[config.mk]
export PLATFORM = ihp-sg13g2
export DESIGN_NAME = r22sdf_bitrev_reorder
export DESIGN_NICKNAME = d
export VERILOG_FILES = /design/src/rtl/r22sdf_bitrev_reorder.sv
export SDC_FILE = /design/constraint.sdc
export NUM_CORES = 2
export LEC_CHECK = 0
export BUFFER_PORTS_ARGS = -buffer_cell sg13g2_buf_2
export CORE_ASPECT_RATIO = 1.5
export CORE_MARGIN = 20
export CORE_UTILIZATION = 54
export CTS_CLUSTER_DIAMETER = 40
export DETAILED_ROUTE_END_ITERATION = 12
export GPL_ROUTABILITY_DRIVEN = 0
export GPL_TIMING_DRIVEN = 0
export PLACE_DENSITY = 0.85
export SYNTH_ARGS = -nofsm -noshare
export SYNTH_HDL_FRONTEND = slang
export SYNTH_SLANG_ARGS = --single-unit
[constraint.sdc]
create_clock -name sys_clk -period 3.65 [get_ports sys_clk]
set_input_delay 0.5475 -clock sys_clk [delete_from_list [all_inputs] [get_ports sys_clk]]
set_output_delay 0.5475 -clock sys_clk [all_outputs]
set_load 0.03 [all_outputs]
[src/rtl/r22sdf_bitrev_reorder.sv]
// Ping-pong reorder buffer: turns bit-reversed FFT output frames into natural order.
// Each frame is written at bit-reversed addresses of one bank while the other bank is read out linearly.
module r22sdf_bitrev_reorder #(
   parameter int data_resolution = 16,
   parameter int fft_pts_log2    = 6
) (
   input  logic                       sys_clk,
   input  logic                       sys_nrst,
   input  logic                       sys_en,
   input  logic                       din_valid,
   input  logic [data_resolution-1:0] din_r,
   input  logic [data_resolution-1:0] din_i,
   output logic                       dout_valid,
   output logic [data_resolution-1:0] dout_r,
   output logic [data_resolution-1:0] dout_i,
   output logic                       dout_last
);

   localparam int DW = data_resolution;
   localparam int AW = fft_pts_log2;
   localparam int N  = 1 << AW;

   typedef enum logic {IDLE, READ} state_t;

   // Bank select is the address MSB, so both banks share one array.
   logic [2*DW-1:0] mem_q [0:2*N-1];

   logic [AW-1:0] wr_cnt_q, rd_cnt_q;
   logic          wr_bank_q, rd_bank_q;
   logic [1:0]    full_q, full_d;
   state_t        state_q;
   logic          dout_valid_q, dout_last_q;
   logic [DW-1:0] dout_r_q, dout_i_q;

   logic          wr_en_d, wr_last_d, rd_last_d;
   logic [AW:0]   wr_addr_d, rd_addr_d;

   function automatic logic [AW-1:0] bitrev(input logic [AW-1:0] a);
      logic [AW-1:0] r;
      for (int j = 0; j < AW; j++) r[j] = a[AW-1-j];
      return r;
   endfunction

   assign wr_en_d   = sys_en & din_valid;
   assign wr_last_d = wr_en_d && (wr_cnt_q == '1);
   assign rd_last_d = (state_q == READ) && (rd_cnt_q == '1);
   assign wr_addr_d = {wr_bank_q, bitrev(wr_cnt_q)};
   assign rd_addr_d = {rd_bank_q, rd_cnt_q};

   // Writer never targets the bank being read, so set and clear hit different flags.
   always_comb begin
      full_d = full_q;
      if (rd_last_d) full_d[rd_bank_q] = 1'b0;
      if (wr_last_d) full_d[wr_bank_q] = 1'b1;
   end

   always_ff @(posedge sys_clk) begin
      if (sys_nrst && wr_en_d) mem_q[wr_addr_d] <= {din_r, din_i};
   end

   always_ff @(posedge sys_clk) begin
      if (!sys_nrst) begin
         wr_cnt_q     <= '0;
         wr_bank_q    <= 1'b0;
         full_q       <= '0;
         state_q      <= IDLE;
         rd_cnt_q     <= '0;
         rd_bank_q    <= 1'b0;
         dout_valid_q <= 1'b0;
         dout_last_q  <= 1'b0;
         dout_r_q     <= '0;
         dout_i_q     <= '0;
      end else if (sys_en) begin
         full_q <= full_d;
         if (din_valid) begin
            wr_cnt_q <= wr_cnt_q + 1'b1;
            if (wr_last_d) wr_bank_q <= ~wr_bank_q;
         end
         dout_valid_q <= 1'b0;
         dout_last_q  <= 1'b0;
         case (state_q)
            IDLE: begin
               if (|full_q) begin
                  state_q   <= READ;
                  rd_cnt_q  <= '0;
                  rd_bank_q <= ~full_q[0];
               end
            end
            READ: begin
               dout_valid_q           <= 1'b1;
               dout_last_q            <= rd_last_d;
               {dout_r_q, dout_i_q}   <= mem_q[rd_addr_d];
               rd_cnt_q               <= rd_cnt_q + 1'b1;
               // Chain straight into the other bank for gap-free streaming.
               if (rd_last_d) begin
                  if (full_q[~rd_bank_q]) rd_bank_q <= ~rd_bank_q;
                  else                    state_q   <= IDLE;
               end
            end
            default: state_q <= IDLE;
         endcase
      end
   end

   assign dout_valid = dout_valid_q;
   assign dout_last  = dout_last_q;
   assign dout_r     = dout_r_q;
   assign dout_i     = dout_i_q;

endmodule
# == Word-level counts from Yosys, hierarchy flattened ==
# Memories as Yosys holds them, arrays and structs flattened. A register that Yosys moved wholly into a read port is not among the register bits.
# Index checks and enable logic that the tools add are counted.
# op_classes
n_eq_ne,5
muxes,22
n_reduce_logical,12
addsub,2
bitwise,8
n_lt_le_gt_ge,5
# ops
operator,n
1-bit 2-to-1 mux,14
6-bit by 1-bit adder with 6-bit output (second input constant),2
6-bit == test (second input constant),2
6-bit one-hot mux with 2 select lines,1
1-bit by 2-bit less-than comparator with 1-bit output (second input constant),3
6-bit 2-to-1 mux,1
2-bit AND reduction,3
1-bit logical AND,5
2-bit 2-to-1 mux,2
2-bit by 1-bit inequality test with 1-bit output (second input constant),2
1-bit inverter,4
1-bit one-hot mux with 2 select lines,2
4-bit AND reduction,1
3-bit AND reduction,1
2-bit bitwise AND,1
1-bit demux with 1-bit select,2
1-bit >= comparator (second input constant),2
2-bit inequality test (second input constant),1
2-bit inverter,1
2-bit bitwise OR,1
2-bit OR reduction,1
1-bit bitwise AND,1
1-bit zero test,1
# totals
regBits,19
word_cells,63
input_bits,36
ram_bits,4096
out_inout_bits,34
memories,1
# memory_table
memory,words,width,read_ports,rd_ports_with_merged_regs,wr,line_no,rtl
mem_q,128,32,1,1,1,26,logic [2*DW-1:0] mem_q [0:2*N-1];

# == Logic depth before layout (Yosys ltp) ==
# depth
word_depth,9
ltp_mapped,13
ltp_nobuf,7

# == Worst setup path after synthesis ==
# OpenSTA, ideal clock, no wires.
# synth_path
kind,input port to flip-flop
start,input sys_en
end,memory mem_q[47][10] (netlist bit)
slack_ns,1.890
path_stages,12
t_arrival_ns,1.638
setup_time_ns,0.122
required_time_ns,3.528
path_buffers,7
path_cell_list,buf_8 > and2_1 > buf_8 > and4_1 > buf_4 > nand2_1 > buf_4 > buf_16 > nor2_2 > buf_8 > buf_8 > mux2_1
# synth_via
elab_chain_len,4
# synth_rtl
item,line_no,rtl
start: declaration,9,"input logic sys_en,"
1-bit bitwise AND,44,assign wr_en_d = sys_en & din_valid;
1-bit logical AND,58,"if (sys_nrst && wr_en_d) mem_q[wr_addr_d] <= {din_r, din_i};"
1-bit 2-to-1 mux,58,
1-bit 2-to-1 mux (implied by the code),58,
end: declaration,26,
# Every way passes these cells.

==> results.py <==
metrics = {
    "setup_path": {
        "crit_fanout": 8,
        "rrSetupSlack_ns": -0.43,
        "crit_arrival_ns": 4.51,
        "worstRegToRegCells": 11,
        "regToRegStartpoint": "rd_cnt_q[3]",
        "critical_path_required_ns": 4.08,
        "crit_path_start_kind": "flop",
        "crit_type": "reg -> reg",
        "cp-end-kind": "flop",
        "r2r-end": "dout_i[12]",
    },
    "synth": {
        "yosys_warnings": 1,
        "syn_area_per_cell_um2": 27.9,
        "yosysUniqueCellTypes": 39,
        "synth_area_mm2": 0.360,
        "ys_seq_area_share_pct": 56.4,
        "syn-instance-count": 12900,
        "synth_top_flop_cell": "dfrbpq_1",
        "ys_ff_latch": 4147,
    },
    "hold_path": {
        "worstHoldStart": "dout_last",
        "min_to": "dout_last",
        "worstHoldPathCells": 2,
        "hold_class": "reg -> reg",
    },
    "clock_network": {
        "cts.sinks": 4147,
        "clk_pin_slew_ns": 0.03,
        "clk_latency_ns": 0.56,
        "cts-root-buf": "buf_16",
        "clockBufferDepth": 4,
        "cts_tree": "built",
        "htreeDepth": 7,
        "numCtsBuffers": 710,
    },
    "timing": {
        "fmax_mhz": 245,
        "finalSetupViolations": 27,
        "drv_fanout": 21,
        "tightest_slew_ns": 1.39,
        "slew_viol_final": 0,
        "finalHoldViolCount": 0,
        "finalClockSkew_ns": 0.0485,
        "post-route-period-util_pct": 112,
        "slew_headroom_pct": 44.5,
        "rsz0062_at_grt": "no",
        "period_needed_ns": 4.08,
        "setup_slack_ns": -0.434,
    },
    "cells_and_area": {
        "syn_to_final_growth_pct": 22.2,
        "nFillCells": 26700,
        "layoutNonFillerInstCount": 19400,
        "fin_area_mm2": 0.440,
        "layout-drive-gt1-share_pct": 12.0,
        "fin_nets": 19100,
    },
    "floorplan": {
        "row_count": 263,
        "die_height_um": 1040,
        "io_pins": 70,
        "core_mm2": 0.663,
        "start_util_pct": 54.4,
        "fp.dieW_um": 707,
        "fp.dieArea_mm2": 0.736,
        "nWellTaps": 0,
    },
    "power_and_ir_drop": {
        "peakVddDrop_uv": 6420,
        "cellLeakagePower_nw": 17800,
        "total_power_mw": 113,
        "power_density_mw_per_mm2": 257,
    },
    "global_route": {
        "grt_pass1_wl_um": 1970000,
        "grt_pass1_vias": 140000,
        "gr-total-overflow": 0,
        "antenna_found_initial": 80,
        "grt_max_degree": 17,
        "grt_use_total_pct": 27.0,
    },
    "route": {
        "route.detailed.drc": 0,
        "routed_wl_um": 1620000,
        "drt_iter0_markers": 32300,
        "ant_nets": 0,
        "vias_per_cell": 8.58,
        "dr_wl_metal4_um": 424000,
        "wl_metal2_um": 555000,
        "metal3_length_um": 563000,
        "drt_pass1_iterations": 9,
        "vias": 167000,
        "wire_per_inst_um": 83.4,
    },
    "place": {
        "placed_cell_area_mm2": 0.401,
        "dp_hpwl_um": 1300000,
        "port_buffers": 35,
        "dp_cells": 18400,
    },
    "status": {
        "status": "complete, but fails checks",
        "violations": "capacitance limit, fanout limit, setup timing",
    },
    "run": {
        "max_cap_viol_count": 11,
    },
}
[worst max-delay path, stage by stage (launching register included)]
cell and delay (ns):
dfrbpq_1 0.17, buf_4 0.08, buf_8 0.08, buf_8 0.09, buf_2 0.23, buf_8 0.17, buf_2 0.33, nor2_1 1.00
a221oi_1 0.81, a221oi_1 0.71, nor3_1 0.13, o21ai_1 0.12
[cell families (layout without fill, tap and decap cells)]
group	after synthesis	count (layout)	synth area share, %
xor+xnor	7	7	0.0282
compound gates	836	836	2.40
mux	5195	5195	31.3
other cells	1	4218	0.00201
simple gates	1194	1194	2.93
buf+inv	1525	3831	6.93
flops	4147	4147	56.4
[power breakdown]
part,internal [mW],switching [mW]
Clock,32.2,16.1
Sequential,61.9,0.0967
Combinational,0.649,2.04
Total,94.8,18.3
[worst max path at each step]
stage,from,depth (start not counted),slack (ns),to
after floorplan,sys_en,12,1.89,mem_q[47][10]
after global placement,rd_cnt_q[2],10,0.30,dout_r[4]
after detailed placement,rd_cnt_q[2],17,-3.58,dout_r[9]
after CTS,rd_cnt_q[1],13,0.002,dout_r[4]
after global routing,rd_cnt_q[0],12,0.001,dout_i[1]
final,rd_cnt_q[3],11,-0.43,dout_i[12]
[registers in the layout, summed over array words and instances (netlist names)]
signal / count
rd_cnt_q: 6
dout_r: 16
full_q: 2
wr_cnt_q: 6
wr_bank_q: 1
rd_bank_q: 1
dout_last: 1
dout_i: 16
dout_valid: 1
mem_q: 4096
state_q: 1
[metal layers]
metal   vias to the layer above  global-route usage (%)  share of wire (%)
Metal3                    19900                    35.7                 35
Metal1                    60300                       -                  -
Metal5                        -                    2.35                4.8
Metal2                    80200                    51.5                 34
Metal4                     6370                    21.7                 26
[per-stage QoR]
stage                     util, %  hold WS (ns)  TNS [ns]  worst slack (ns)
final                        66.4         0.310     -4.71            -0.434
after global routing         66.4         0.101         0           0.00109
after CTS                    66.3        0.0419         0           0.00226
after detailed placement     60.5         0.307    -96.79             -3.58
after global placement       59.0         0.294         0             0.298
after floorplan                 -         0.280         0              1.89
[cell type report]
type                    count  area [um2]  area share (%)
inverters                  12        68.9          0.0157
flip-flops and latches   4147      203000            46.1
clock buffers             829       36600            8.32
multi-input cells        7232      132000            30.1
tie cells                4147       30100            6.84
repair buffers           1324       11500            2.62
clock inverters           153        1000           0.228
plain buffers            1513       25000            5.69
diodes                     71         386          0.0878
[cells in the final DEF (no fill, tap or decap), types with 5 or more instances in the layout]
master,synthesis,final
and2_1,36,36
nand3b_1,12,12
a21oi_1,91,91
nand2_1,205,201
tiehi,1,4147
nand2_2,38,42
and3_1,7,7
a221oi_1,138,138
o21ai_1,464,464
antennanp,0,71
a21o_1,40,40
or3_1,9,9
buf_8,623,737
inv_1,10,93
nor2_2,38,39
nand4_1,28,28
nor2_1,181,180
dfrbpq_1,4147,4147
inv_2,2,60
inv_4,0,12
nand3_1,114,114
nor3_1,59,54
xor2_1,5,5
nor3_2,1,6
nor2b_1,25,25
and4_1,5,5
or2_1,22,22
a22oi_1,103,103
nand2b_1,380,380
mux2_1,4260,4260
buf_1,513,1507
buf_16,49,838
nor4_1,22,21
or4_1,7,7
buf_2,91,290
mux4_1,935,935
buf_4,237,292
[repair_timing]
action | in CTS | in global routing
pin swaps | 14 | 3
gates resized for setup | 287 | 41
setup endpoints to repair | 38 | 18
endpoints found under the hold margin | 3 | 0
hold buffers | 2 | 0
setup buffers | 6 | 0
[synth_stat cells (all sizes together), types with 25 or more instances]
cell | count | share of area [%]
a21o | 40 | 0.14
a21oi | 91 | 0.23
a221oi | 138 | 0.56
a22oi | 103 | 0.31
and2 | 36 | 0.091
buf | 1513 | 6.9
dfrbpq | 4147 | 56
mux2 | 4260 | 21
mux4 | 935 | 9.9
nand2 | 243 | 0.53
nand2b | 381 | 0.96
nand3 | 114 | 0.29
nand4 | 28 | 0.085
nor2 | 219 | 0.48
nor2b | 25 | 0.063
nor3 | 60 | 0.15
o21ai | 464 | 1.2
(Power assumes the default switching activity.)
